### src/rtl/hybrid_psum_accumulator.sv
// Unpacks packed psum words into 1/2/4 signed lanes and accumulates each lane over cfg_len beats.
// Optional: define PSUM_ACC_SAT_EN for saturating lane adds (default is two's-complement wrap).
module hpa_lane #(
    parameter int ACC_W = 32
) (
    input  logic             clk_i,
    input  logic             rst_ni,
    input  logic             clr_i,
    input  logic             add_i,
    input  logic [ACC_W-1:0] val_i,
    output logic [ACC_W-1:0] acc_o
);
    logic [ACC_W-1:0] acc_q, acc_d;

`ifdef PSUM_ACC_SAT_EN
    // one guard bit exposes signed overflow of the add
    logic [ACC_W:0] sum;
    assign sum = {acc_q[ACC_W-1], acc_q} + {val_i[ACC_W-1], val_i};

    always_comb begin
        acc_d = acc_q;
        if (clr_i) begin
            acc_d = '0;
        end else if (add_i) begin
            if (sum[ACC_W] != sum[ACC_W-1])
                acc_d = sum[ACC_W] ? {1'b1, {(ACC_W-1){1'b0}}} : {1'b0, {(ACC_W-1){1'b1}}};
            else
                acc_d = sum[ACC_W-1:0];
        end
    end
`else
    always_comb begin
        acc_d = acc_q;
        if (clr_i)      acc_d = '0;
        else if (add_i) acc_d = acc_q + val_i;
    end
`endif

    always_ff @(posedge clk_i or negedge rst_ni) begin
        if (!rst_ni) acc_q <= '0;
        else         acc_q <= acc_d;
    end

    assign acc_o = acc_q;
endmodule

module hybrid_psum_accumulator #(
    parameter int PSUM_W = 24,
    parameter int ACC_W  = 32,
    parameter int CNT_W  = 8
) (
    input  logic               clk_i,
    input  logic               rst_ni,
    input  logic               cfg_valid_i,
    output logic               cfg_ready_o,
    input  logic [3:0]         cfg_quant_size_i,
    input  logic [CNT_W-1:0]   cfg_len_i,
    input  logic               in_valid_i,
    output logic               in_ready_o,
    input  logic [PSUM_W-1:0]  in_psum_i,
    output logic               out_valid_o,
    input  logic               out_ready_i,
    output logic [4*ACC_W-1:0] out_data_o,
    output logic [2:0]         out_lanes_o
);
    localparam int L2 = PSUM_W / 2;
    localparam int L4 = PSUM_W / 4;
    localparam logic [CNT_W-1:0] ONE = CNT_W'(1);

    typedef enum logic [1:0] {IDLE, ACCUM, DONE} state_e;

    state_e                  state_q, state_d;
    logic [3:0]              q_q, q_d;
    logic [CNT_W-1:0]        len_q, len_d;
    logic [CNT_W-1:0]        cnt_q, cnt_d;
    logic [3:0][ACC_W-1:0]   lane_val;
    logic [3:0][ACC_W-1:0]   acc;
    logic                    cfg_fire, beat, last;

    assign cfg_fire = (state_q == IDLE)  && cfg_valid_i;
    assign beat     = (state_q == ACCUM) && in_valid_i;
    assign last     = beat && (cnt_q == len_q - ONE);

    always_comb begin
        state_d = state_q;
        q_d     = q_q;
        len_d   = len_q;
        cnt_d   = cnt_q;
        case (state_q)
            IDLE: if (cfg_valid_i) begin
                q_d     = cfg_quant_size_i;
                len_d   = cfg_len_i;
                cnt_d   = '0;
                state_d = (cfg_len_i == '0) ? DONE : ACCUM;
            end
            ACCUM: if (beat) begin
                cnt_d = cnt_q + ONE;
                if (last) state_d = DONE;
            end
            DONE: if (out_ready_i) state_d = IDLE;
            default: state_d = IDLE;
        endcase
    end

    always_ff @(posedge clk_i or negedge rst_ni) begin
        if (!rst_ni) begin
            state_q <= IDLE;
            q_q     <= '0;
            len_q   <= '0;
            cnt_q   <= '0;
        end else begin
            state_q <= state_d;
            q_q     <= q_d;
            len_q   <= len_d;
            cnt_q   <= cnt_d;
        end
    end

    // illegal quant sizes leave every lane at zero so beats are consumed harmlessly
    always_comb begin
        lane_val = '0;
        case (q_q)
            4'd8: lane_val[0] = ACC_W'($signed(in_psum_i));
            4'd4: for (int i = 0; i < 2; i++)
                      lane_val[i] = ACC_W'($signed(in_psum_i[i*L2 +: L2]));
            4'd2: for (int i = 0; i < 4; i++)
                      lane_val[i] = ACC_W'($signed(in_psum_i[i*L4 +: L4]));
            default: lane_val = '0;
        endcase
    end

    for (genvar g = 0; g < 4; g++) begin : g_lane
        hpa_lane #(.ACC_W(ACC_W)) u_lane (
            .clk_i  (clk_i),
            .rst_ni (rst_ni),
            .clr_i  (cfg_fire),
            .add_i  (beat),
            .val_i  (lane_val[g]),
            .acc_o  (acc[g])
        );
    end

    always_comb begin
        case (q_q)
            4'd8:    out_lanes_o = 3'd1;
            4'd4:    out_lanes_o = 3'd2;
            4'd2:    out_lanes_o = 3'd4;
            default: out_lanes_o = 3'd0;
        endcase
    end

    assign cfg_ready_o = (state_q == IDLE);
    assign in_ready_o  = (state_q == ACCUM);
    assign out_valid_o = (state_q == DONE);
    assign out_data_o  = acc;
endmodule
### config.mk
export PLATFORM = ihp-sg13g2
export DESIGN_NAME = hybrid_psum_accumulator
export DESIGN_NICKNAME = d
export VERILOG_FILES = /design/src/rtl/hybrid_psum_accumulator.sv
export SDC_FILE = /design/constraint.sdc
export NUM_CORES = 1
export LEC_CHECK = 0
export CAP_MARGIN = 20
export CORE_UTILIZATION = 61
export CTS_BUF_LIST = sg13g2_buf_8
export DETAILED_ROUTE_END_ITERATION = 8
export DONT_BUFFER_PORTS = 1
export GPL_TIMING_DRIVEN = 0
export MAX_ROUTING_LAYER = Metal4
export PLACE_DENSITY = 0.78
export SLEW_MARGIN = 40
export SYNTH_ARGS = -nofsm -noshare
export SYNTH_HDL_FRONTEND = slang
export SYNTH_SLANG_ARGS = --single-unit
### constraint.sdc
create_clock -name clk_i -period 2.72 [get_ports clk_i]
set_input_delay 0.272 -clock clk_i [delete_from_list [all_inputs] [get_ports clk_i]]
set_output_delay 0.272 -clock clk_i [all_outputs]
set_load 0.01 [all_outputs]
==> summary.md, run 1 <==
| Metric | Value |
|---|---|
| Switching power share of the total | 39.3% |
| Detailed-route via count | 14300 |
| Synthesized-area fraction occupied by xor and xnor cells | roughly 3.8% |
| IO Pins | roughly 180 |
| Post-synth top cells | sg13g2_o21ai_1, sg13g2_nand2_1, sg13g2_buf_1, sg13g2_dfrbpq_1, sg13g2_nor2_1 |
| Number of hold-slack violations in the final timing report | 0 |
| Sequential fraction of the synthesis area | around a third |
| Ys Warns | 1 |
| HPWL reported at the end of detailed placement | 47.9 mm |
| Arrival time reported for the critical path endpoint | between 2 and 3 ns |
| Compound-gate portion of the synthesized area | between 20 and 25% |
| Unrepaired setup endpoints after global routing | true |
| Post-layout minimum cycle time | about 2.7 ns |
| Layout Cells excl Fill | 2022 |
| Final non-filler cell area | ~0.026 mm^2 |
| Initial antenna violation count | 0 |
| Diode count | 0 |
| Area leader, netlist | sg13g2_dfrbpq_1 |
| Slew headroom | 83.4% |
| Clock Sink Count | 150 |
| Setup TNS Final | 0 ns |
| Final routed wire length divided by cell count | about 31 um |
| Cell-internal power | 7710 uW |
| Unique masters post-synth | 35 |
| Number of buffers created by CTS | 49 |
| Die Y-Extent | 230 um |
| Failing checks | fanout limit |
| Leading cell types by total area after synthesis | sg13g2_dfrbpq_1, sg13g2_o21ai_1, sg13g2_nand2_1 |
| Clock root buffer | sg13g2_buf_8 |
| Number of buffer cells added on primary ports | 0 |
| Total congestion overflow after global routing | 0 |
| Maximum root-to-sink buffer count | 3 |
| Endpoints failing setup | 0 |
| Fraction of final layout cells with drive strength greater than 1 | under 10% |
| Clock Skews | about 0.0083 ns |
| Power per cell area | 492 mW/mm^2 |
| Standard cell core area | roughly 0.038 mm^2 |
| Capturing element type of the critical path | flop |
| Most common flop cell mapped by yosys | sg13g2_dfrbpq_1 |
| Net count of the finished layout | ~2100 |
| Slew @ Worst Pin | about 0.42 ns |
| Global-route wire length before repair | ~94 mm |
| Clock latency reported for the late side of the worst-skew pair | between 0.3 and 0.4 ns |
| Number of tap cells inserted | 0 |
| Final Slew Violations | 0 |
| Peak Freq | 374 MHz |
| Initial DRT Pass Iterations | 5 |
| Share of synthesized area spent on multiplexers | under 10% |
| Static Leak | slightly below 0.9 uW |
| Area share of the largest cell type after synthesis | 31.6% |
| CTS H-tree lvls | 5 |
| Critical path launch point type | flop |
| Area of the die | approximately 0.053 mm^2 |
| Part of the power in the clock network | roughly 16% |
| Standard-cell rows | 51 |
| Area growth syn-to-layout | 10.9% |
| Max-fanout violation count | 1 |
| Via count of the first global-routing pass | approximately 13000 |
| Horizontal die dimension | between 200 and 250 um |
| Number of cells after detailed placement | between 1500 and 2000 |
| Clock slew at reported path FFs | 0.03 ns |
| Synthesized area divided by synthesized cell count | around 13 um^2 |
| Summed instance area of the synthesized netlist | 0.0233 mm^2 |
| Initial core utilization | approximately 62% |
| Final wirelength | around 63 mm |
| Final cell utilization of the core | between 60% and 70% |
| Reported max-cap violation count | 0 |
| Flip-flop and latch count after synthesis | 150 |
| Worst min-delay path category | primary input to flop |
| Tcrit/Tclk final | a little over nine tenths |
| Outcome | complete, but fails checks |
| Number of nets in the synthesized netlist | between 1500 and 2000 |
| Overall global routing resource usage | a little over a fifth |
| Main combinational cell family by area after synthesis | simple AND/OR/NAND/NOR gates |
| Pin count of the biggest net entering global routing | around 150 |
| Hold slack final | 0.0660 ns |
| Critical Setup Path Class | flop to flop |
| Total placed instance area | approximately 0.024 mm^2 |
| Sequential share of power | 37.1% |
| Worst voltage drop across the vdd grid | 0.0125 V |
| Via density per instance | 7.06 |
| Leading cell type by number of instances after synthesis | sg13g2_o21ai_1 |
| TritonCTS clock tree | built |
| Combinational fraction of design power | 46.4% |
| Simple logic cell fraction of the synthesized area | a little under 30% |
| DRC | 0 |
| DRT iter0 DRCs | roughly 1400 |
| Max Fanout on Critical Path | 8 |
| Routability cong. | 0.675 |
| Number of instances in the synthesized netlist | about 1800 |
| P_sw | 4980 uW |
| Post-route ant nets | 0 |
| Required time reported for the critical path endpoint | 2.89 ns |
-- state kept, by name, summed over array words and instances (netlist names) --
signal	cells
q_q	4
g_lane.u_lane.acc_o	128
len_q	8
state_q	2
cnt_q	8
-- cell usage in the layout, fill, tap and decap left out, types with 59 or more instances in the layout --
master / Yosys / routed
sg13g2_o21ai_1: 237 / 237
sg13g2_buf_1: 206 / 301
sg13g2_a21o_1: 85 / 85
sg13g2_nor3_1: 87 / 84
sg13g2_nand3_1: 77 / 77
sg13g2_nand2_1: 220 / 217
sg13g2_dfrbpq_1: 150 / 148
sg13g2_buf_8: 6 / 59
sg13g2_nor2_1: 108 / 104
sg13g2_inv_1: 70 / 80
sg13g2_a21oi_1: 103 / 93
-- power groups by stage --
stage | logic (uW) | registers [uW] | clock network [uW]
2_1_floorplan | 4000 | 4510 | 0
3_3_place_gp | 5030 | 4760 | 0
3_5_place_dp | 5420 | 4770 | 0
4_1_cts | 5550 | 4750 | 2090
5_1_grt | 6370 | 4810 | 2190
6_report | 5900 | 4720 | 2090
-- worst max-delay path: stages (launching register included) --
cell,delay [ns]
sg13g2_dfrbpq_1,0.17
sg13g2_buf_4,0.08
sg13g2_buf_8,0.07
sg13g2_buf_4,0.09
sg13g2_nor2_2,0.11
sg13g2_buf_8,0.10
sg13g2_buf_4,0.11
sg13g2_nand3_1,0.09
sg13g2_buf_2,0.11
sg13g2_a21o_1,0.13
sg13g2_a221oi_1,0.20
sg13g2_and2_1,0.13
sg13g2_o21ai_1,0.05
sg13g2_buf_2,0.11
sg13g2_nand4_1,0.09
sg13g2_and2_1,0.12
sg13g2_a22oi_1,0.12
sg13g2_nor4_2,0.20
sg13g2_buf_2,0.14
sg13g2_nand3_1,0.12
sg13g2_a21o_1,0.14
sg13g2_a22oi_1,0.08
-- logic make-up after synthesis --
family          Yosys count
mux                      28
xor+xnor                 61
compound gates          497
buf+inv                 332
flops                   150
simple gates            774
-- layer usage --
metal / up-vias / wire [um] / global-route usage [%]
Metal4: 0 / 5990 / 1.61
Metal5: - / 0 / -
Metal3: 872 / 28300 / 24.3
Metal1: 6769 / - / -
Metal2: 6636 / 29200 / 36.7
-- final timing paths --
path | from | endpoint | slack (ns) | cells past startpoint
worst max-delay path | q_q[1]$_DFFE_PN0P_ | g_lane[0].u_lane.acc_o[29]$_DFFE_PN0P_ | 0.04 | 21
worst min-delay path | cfg_quant_size_i[0] | q_q[0]$_DFFE_PN0P_ | 0.07 | 2
worst max register to register | q_q[1]$_DFFE_PN0P_ | g_lane[0].u_lane.acc_o[29]$_DFFE_PN0P_ | 0.04 | 21
worst min register to register | len_q[4]$_DFFE_PN0P_ | len_q[4]$_DFFE_PN0P_ | 0.33 | 1
max in group asynchronous | rst_ni | g_lane[2].u_lane.acc_o[24]$_DFFE_PN0P_ | 2.42 | 0
min in group asynchronous | rst_ni | g_lane[1].u_lane.acc_o[24]$_DFFE_PN0P_ | 0.08 | 0
-- through the flow --
step / setup slack (ns) / total power, uW
3_5_place_dp: -0.494 / 10200
4_1_cts: 0.00689 / 12400
6_report: 0.0444 / 12700
5_1_grt: -0.0896 / 13400
2_1_floorplan: 0.540 / 8510
3_3_place_gp: 0.0947 / 9790
-- cell type report --
type,count,area [um^2]
Multi-Input combinational cell,1360,13500
Fill cell,1930,11800
Clock inverter,10,54.4
Sequential cell,150,7350
Timing Repair Buffer,126,1160
Clock buffer,49,1160
Inverter,74,414
Buffer,253,2190
-- repair_timing --
action | CTS | global route
pin swaps | 12 | 42
setup buffers | 10 | 32
gates resized for setup | 25 | 48
setup endpoints to repair | 75 | 56
hold buffers | 0 | 0
Note: power is estimated with default switching activity, not from simulation.
==> run 2, diff against run 1 <==
- HOLD_SLACK_MARGIN: unset -> 0.08
==> summary.md, run 2 (synthesis results as in run 1) <==
| Metric | Value |
|---|---|
| Layout Cells excl Fill | 2033 (was 2022) |
| Power per cell area | 490 mW/mm^2 (was 492 mW/mm^2) |
| Number of buffer cells added on primary ports | 0 (unchanged) |
| Fraction of final layout cells with drive strength greater than 1 | 8.31% (was 8.36%) |
| Required time reported for the critical path endpoint | 2.90 ns (was 2.89 ns) |
| Capturing element type of the critical path | flop (unchanged) |
| Overall global routing resource usage | 21.2% (was 21.1%) |
| HPWL reported at the end of detailed placement | 47.9 mm (unchanged) |
| DRT iter0 DRCs | 1313 (was 1402) |
| Reg-to-Reg Start | q_q[1]$_DFFE_PN0P_ (unchanged) |
| Metal4 Use GR | 1.61% (unchanged) |
| Slew @ Worst Pin | 0.439 ns (was 0.416 ns) |
| Endpoints failing setup | 0 (unchanged) |
| Clock Skews | 0.0104 ns (was 0.00829 ns) |
| Number of tap cells inserted | 0 (unchanged) |
| Unrepaired setup endpoints after global routing | true (unchanged) |
| Standard cell core area | 0.0376 mm^2 (unchanged) |
| Maximum root-to-sink buffer count | 3 (unchanged) |
| Worst voltage drop across the vdd grid | 0.0114 V (was 0.0125 V) |
| Clock latency reported for the late side of the worst-skew pair | 0.31 ns (about the same) |
| Final wirelength | 63.9 mm (was 63.5 mm) |
| Tcrit/Tclk final | 98.2% (was 98.4%) |
| Max Fanout on Critical Path | 8 (unchanged) |
| DRC | 0 (unchanged) |
| Length of routed Metal3 wiring | 28.2 mm (was 28.3 mm) |
| Horizontal die dimension | 230 um (unchanged) |
| Area of the die | 0.0530 mm^2 (unchanged) |
| Pin count of the biggest net entering global routing | 151 (unchanged) |
| Length of routed wiring on Metal2 | 29.4 mm (was 29.2 mm) |
| Slew headroom | 82.5% (was 83.4%) |
| Worst min-delay path category | primary input to async pin (was primary input to flop) |
| Setup TNS Final | 0 ns (unchanged) |
| Total placed instance area | 0.0239 mm^2 (unchanged) |
| Net count of the finished layout | 2066 (was 2055) |
| Max-fanout violation count | 1 (unchanged) |
| Outcome | complete, but fails checks (unchanged) |
| Final Slew Violations | 0 (unchanged) |
| Total congestion overflow after global routing | 0 (unchanged) |
| Standard-cell rows | 51 (unchanged) |
| Critical Setup Path Class | flop to flop (unchanged) |
| Post-route ant nets | 0 (unchanged) |
| Routability cong. | 0.675 (unchanged) |
| Grt peak-use layer | Metal2 (unchanged) |
| Arrival time reported for the critical path endpoint | 2.85 ns (about the same) |
| Post-layout minimum cycle time | 2.67 ns (was 2.68 ns) |
| Fill cells | 1907 (was 1930) |
| Peak Freq | 374 MHz (about the same) |
| IO Pins | 175 (unchanged) |
| Via count of the first global-routing pass | 13200 (was 13100) |
| Number of buffers created by CTS | 49 (unchanged) |
| Number of cells after detailed placement | 1926 (unchanged) |
| Clock slew at reported path FFs | 0.03 ns (about the same) |
| Number of hold-slack violations in the final timing report | 0 (unchanged) |
| Area growth syn-to-layout | 11.6% (was 10.9%) |
| Flip-flop count of the largest register, all copies and words added | 128 (unchanged) |
| Worst setup path startpoint | q_q[1]$_DFFE_PN0P_ (unchanged) |
| Initial core utilization | 61.9% (unchanged) |
| Diode count | 0 (unchanged) |
| Detailed-route via count | 14400 (was 14300) |
| Global routing usage on Metal3 | 24.3% (about the same) |
| Reported max-cap violation count | 0 (unchanged) |
| Final non-filler cell area | 0.0260 mm^2 (was 0.0258 mm^2) |
| Initial antenna violation count | 0 (unchanged) |
| Critical path launch point type | flop (unchanged) |
| CTS H-tree lvls | 5 (unchanged) |
| Global-route Metal2 utilization | 37.0% (was 36.7%) |
| Leading cell type in the layout, fill and taps excluded | sg13g2_buf_1 (unchanged) |
| TritonCTS clock tree | built (unchanged) |
| Metal4 Wirelength | 6.26 mm (was 5.99 mm) |
| Total power consumption of the routed design | 12700 uW (about the same) |
| Final routed wire length divided by cell count | 31.4 um (about the same) |
| Clock root buffer | sg13g2_buf_8 (unchanged) |
| Clock Sink Count | 150 (unchanged) |
| Via density per instance | 7.07 (was 7.06) |
| Initial DRT Pass Iterations | 5 (unchanged) |
| Static Leak | 0.867 uW (was 0.873 uW) |
| Most frequent cells in the layout | sg13g2_buf_1, sg13g2_o21ai_1, sg13g2_nand2_1 (unchanged) |
| Die Y-Extent | 230 um (unchanged) |
| Failing checks | fanout limit (unchanged) |
| Global-route wire length before repair | 94.1 mm (was 93.7 mm) |
-- run 2: timing repair --
action	CTS	global route
endpoints found under the setup margin	75	56
endpoints found under the hold margin	10	1
setup buffers	10	32
pin swaps	12	42
hold buffers	10	1
gates resized for setup	25	48
gates cloned	0	0
-- run 2: final cells by class --
cell class	instances	area (um^2)	area share [%]
timing repair buffer	137	1340	5.16
buffer	253	2190	8.44
sequential	150	7350	28.3
clock buffer	49	1160	4.45
inverter	74	414	1.59
clock inverter	10	54.4	0.209
multi-input combinational	1360	13500	51.9
-- run 2: where the power goes --
part | total, uW | switching [uW] | internal (uW)
registers | 4720 | 602 | 4120
clock network | 2100 | 768 | 1330
logic | 5910 | 3640 | 2270
total | 12700 | 5010 | 7720
-- run 2: path summary, 6_finish.rpt --
path	endpoint	slack (ns)	depth (start not counted)
max reg2reg	g_lane[0].u_lane.acc_o[29]$_DFFE_PN0P_	0.05	21
min reg2reg	len_q[7]$_DFFE_PN0P_	0.33	1
max in group asynchronous	g_lane[2].u_lane.acc_o[24]$_DFFE_PN0P_	2.41	0
min in group clk_i	len_q[6]$_DFFE_PN0P_	0.11	1
min	g_lane[1].u_lane.acc_o[24]$_DFFE_PN0P_	0.08	0
max	g_lane[0].u_lane.acc_o[29]$_DFFE_PN0P_	0.05	21
-- run 2: worst max-delay path, cell delays in order (launching register included) --
cell	delay, ns
sg13g2_dfrbpq_1	0.17
sg13g2_buf_4	0.08
sg13g2_buf_8	0.07
sg13g2_buf_4	0.09
sg13g2_nor2_2	0.11
sg13g2_buf_8	0.10
sg13g2_buf_4	0.11
sg13g2_nand3_1	0.09
sg13g2_buf_2	0.11
sg13g2_a21o_1	0.13
sg13g2_a221oi_1	0.20
sg13g2_and2_1	0.13
sg13g2_o21ai_1	0.05
sg13g2_buf_2	0.11
sg13g2_nand4_1	0.09
sg13g2_and2_1	0.12
sg13g2_a22oi_1	0.11
sg13g2_nor4_2	0.19
sg13g2_buf_2	0.14
sg13g2_nand3_1	0.12
sg13g2_a21o_1	0.14
sg13g2_a22oi_1	0.08
-- run 2: metrics by stage --
step	setup WS, ns	util [%]	hold WS, ns
after global routing	-0.0894	69.2	0.0805
after detailed placement	-0.494	63.6	0.319
after global placement	0.0947	61.9	0.321
after CTS	0.00689	67.8	0.0808
after floorplan	0.540	-	0.298
final	0.0478	69.2	0.0751
-- run 2: layer usage --
metal   vias to the layer above  share of wire [%]
Metal2                     6668                 46
Metal5                        -                  0
Metal3                      907                 44
Metal1                     6791                  -
Metal4                        0                9.8
==> run 3, diff against run 2 <==
- PLACE_DENSITY: 0.78 -> 0.86
==> summary.md, run 3 (synthesis results as in run 1) <==
| Metric | Value |
|---|---|
| Outcome | complete, but fails checks (unchanged) |
| Failing checks | fanout limit (unchanged) |
| Maximum root-to-sink buffer count | 3 (unchanged) |
| Length of routed Metal3 wiring | 28.6 mm (was 28.2 mm) |
| Standard-cell rows | 51 (unchanged) |
| Routability cong. | 0.685 (was 0.675) |
| Initial core utilization | 61.9% (unchanged) |
| Worst voltage drop across the vdd grid | 0.0110 V (was 0.0114 V) |
| Detailed-route via count | 14700 (was 14400) |
| Reg2Reg Capture Point | g_lane[0].u_lane.acc_o[30]$_DFFE_PN0P_ (was g_lane[0].u_lane.acc_o[29]$_DFFE_PN0P_) |
| Clock Skews | 0.00715 ns (was 0.0104 ns) |
| R2R Setup Slk | 0.05 ns (about the same) |
| Clock slew at reported path FFs | 0.03 ns (about the same) |
| Metal4 Wirelength | 7.08 mm (was 6.26 mm) |
| Endpoints failing setup | 0 (unchanged) |
| Sequential cell area | 0.00735 mm^2 (unchanged) |
| Number of buffers created by CTS | 49 (unchanged) |
| Ordered list of cells on the worst path | buf_8 -> buf_16 -> or2_2 -> buf_16 -> buf_16 -> a21oi_1 -> buf_2 -> buf_2 -> buf_2 -> a21oi_2 -> xnor2_1 -> nand3_1 -> a221oi_1 -> buf_1 -> nand3_1 -> a21oi_1 -> a21oi_1 -> buf_4 -> nand4_1 -> buf_2 -> buf_1 -> nand3_1 -> a22oi_1 (was buf_4 -> buf_8 -> buf_4 -> nor2_2 -> buf_8 -> buf_4 -> nand3_1 -> buf_2 -> a21o_1 -> a221oi_1 -> and2_1 -> o21ai_1 -> buf_2 -> nand4_1 -> and2_1 -> a22oi_1 -> nor4_2 -> buf_2 -> nand3_1 -> a21o_1 -> a22oi_1) |
| Standard cell core area | 0.0376 mm^2 (unchanged) |
| Post-route ant nets | 0 (unchanged) |
| Leading cell type in the layout, fill and taps excluded | sg13g2_buf_1 (unchanged) |
| Number of hold-slack violations in the final timing report | 0 (unchanged) |
| Number of buffer cells added on primary ports | 0 (unchanged) |
| Number of tap cells inserted | 0 (unchanged) |
| Clock root buffer | sg13g2_buf_8 (unchanged) |
| Net count of the finished layout | 2073 (was 2066) |
| Area occupied by multi-input gates | 0.0134 mm^2 (was 0.0135 mm^2) |
| Required time reported for the critical path endpoint | 2.89 ns (was 2.90 ns) |
| Critical Setup Path Class | flop to flop (unchanged) |
| Pin count of the biggest net entering global routing | 151 (unchanged) |
| Slowest stage cell on the critical path | sg13g2_a221oi_1 (unchanged) |
| Arrival time reported for the critical path endpoint | 2.84 ns (was 2.85 ns) |
| Power per cell area | 494 mW/mm^2 (was 490 mW/mm^2) |
| Clock Sink Count | 150 (unchanged) |
| TritonCTS clock tree | built (unchanged) |
| DRC | 0 (unchanged) |
| Slew @ Worst Pin | 0.370 ns (was 0.439 ns) |
| Number of buffers and inverters on the critical path | 11 (was 8) |
| Layout Cells excl Fill | 2040 (was 2033) |
| Die Y-Extent | 230 um (unchanged) |
| IO Pins | 175 (unchanged) |
| Initial antenna violation count | 0 (unchanged) |
| Reported max-cap violation count | 0 (unchanged) |
| Number of cells after detailed placement | 1926 (unchanged) |
| Via count of the first global-routing pass | 13200 (about the same) |
| Static Leak | 0.886 uW (was 0.867 uW) |
| Fraction of final layout cells with drive strength greater than 1 | 7.99% (was 8.31%) |
| Max-fanout violation count | 1 (unchanged) |
| Length of routed wiring on Metal2 | 29.4 mm (about the same) |
| Horizontal die dimension | 230 um (unchanged) |
| Global-route wire length before repair | 95.0 mm (was 94.1 mm) |
| Top Family by Delay on Critical Path | buffers and inverters (was simple AND/OR/NAND/NOR gates) |
| HPWL reported at the end of detailed placement | 48.3 mm (was 47.9 mm) |
| Capturing element type of the critical path | flop (unchanged) |
| Max stage delay on crit path | 0.19 ns (was 0.20 ns) |
| CP most frequent cell | sg13g2_buf_2 |
| Most frequent cells in the layout | sg13g2_buf_1, sg13g2_o21ai_1, sg13g2_nand2_1 (unchanged) |
| Tcrit/Tclk final | 98.0% (was 98.2%) |
| Initial DRT Pass Iterations | 5 (unchanged) |
| Overall global routing resource usage | 21.4% (was 21.2%) |
| Total power consumption of the routed design | 12900 uW (was 12700 uW) |
| Worst min-delay path category | primary input to async pin (unchanged) |
| Post-layout minimum cycle time | 2.67 ns (about the same) |
| Fill cells | 1787 (was 1907) |
| Flip-flop count of the largest register, all copies and words added | 128 (unchanged) |
| Final routed wire length divided by cell count | 31.9 um (was 31.4 um) |
| Area of the die | 0.0530 mm^2 (unchanged) |
| Hold slack final | 0.0918 ns (was 0.0751 ns) |
| Slew headroom | 85.2% (was 82.5%) |
| Peak Freq | 375 MHz (was 374 MHz) |
| Logic depth of the worst register-to-register path | 23 (was 21) |
| CTS H-tree lvls | 5 (unchanged) |
| Critical path launch point type | flop (unchanged) |
| Reg-to-Reg Start | q_q[3]$_DFFE_PN0P_ (was q_q[1]$_DFFE_PN0P_) |
| Max Fanout on Critical Path | 8 (unchanged) |
| Total congestion overflow after global routing | 0 (unchanged) |
| Final wirelength | 65.0 mm (was 63.9 mm) |
| Final Slew Violations | 0 (unchanged) |
| DRT iter0 DRCs | 1471 (was 1313) |
| Clock latency reported for the late side of the worst-skew pair | 0.31 ns (about the same) |
| Unrepaired setup endpoints after global routing | true (unchanged) |
| Via density per instance | 7.20 (was 7.07) |
| Diode count | 0 (unchanged) |
| Area growth syn-to-layout | 11.9% (was 11.6%) |
## run 3: changes by cell type in the layout (fill, tap and decap cells not counted), moves of 3 or more
cell	change
sg13g2_buf_2	+3
sg13g2_a21oi_2	-3
sg13g2_buf_4	-3
sg13g2_buf_1	+4
sg13g2_a21oi_1	+3
## run 3: through the flow
stage	utilization, %	setup TNS, ns	area, um^2	setup slack, ns
6_report	69.3	0	26000	0.0533
5_1_grt	69.3	-0.405	26000	-0.0924
4_1_cts	67.7	0	25400	0.0000848
3_5_place_dp	63.6	-7.94	23900	-0.344
3_3_place_gp	61.9	0	23300	0.0645
2_1_floorplan	-	0	23300	0.540
## run 3: area by class of cell
cell class	instances	area share [%]
Multi-Input combinational cell	1360	51.6
Sequential cell	150	28.2
Buffer	253	8.46
Timing Repair Buffer	144	5.46
Clock buffer	49	4.44
Inverter	74	1.59
Clock inverter	10	0.209
## run 3: repair_timing
item	CTS	global route
endpoints found under the setup margin	63	57
gates resized for setup	24	44
setup buffers	9	38
pin swaps	11	35
gates cloned	0	0
hold endpoints to repair	12	1
hold buffers	12	1
## run 3: worst max-delay path by stage
stage                       start                                endpoint  slack (ns)  cells after the start
3_3_place_gp   q_q[2]$_DFFE_PN0P_  g_lane[0].u_lane.acc_o[31]$_DFFE_PN0P_        0.06                     16
5_1_grt        q_q[2]$_DFFE_PN0P_  g_lane[1].u_lane.acc_o[25]$_DFFE_PN0P_       -0.09                     23
3_5_place_dp   q_q[3]$_DFFE_PN0P_  g_lane[0].u_lane.acc_o[31]$_DFFE_PN0P_       -0.34                     20
4_1_cts        q_q[3]$_DFFE_PN0P_  g_lane[1].u_lane.acc_o[31]$_DFFE_PN0P_     0.00008                     24
2_1_floorplan  q_q[1]$_DFFE_PN0P_  g_lane[0].u_lane.acc_o[31]$_DFFE_PN0P_        0.54                     19
6_report       q_q[3]$_DFFE_PN0P_  g_lane[0].u_lane.acc_o[30]$_DFFE_PN0P_        0.05                     23
## run 3: layer usage
metal	share of wire, %	global-route usage, %
Metal5	0	-
Metal4	11	1.59
Metal3	44	24.1
Metal2	45	37.9
## run 3: where the power goes
part	internal, uW	switching [uW]
combinational	2350	3690
sequential	4120	618
clock	1330	759
total	7800	5060
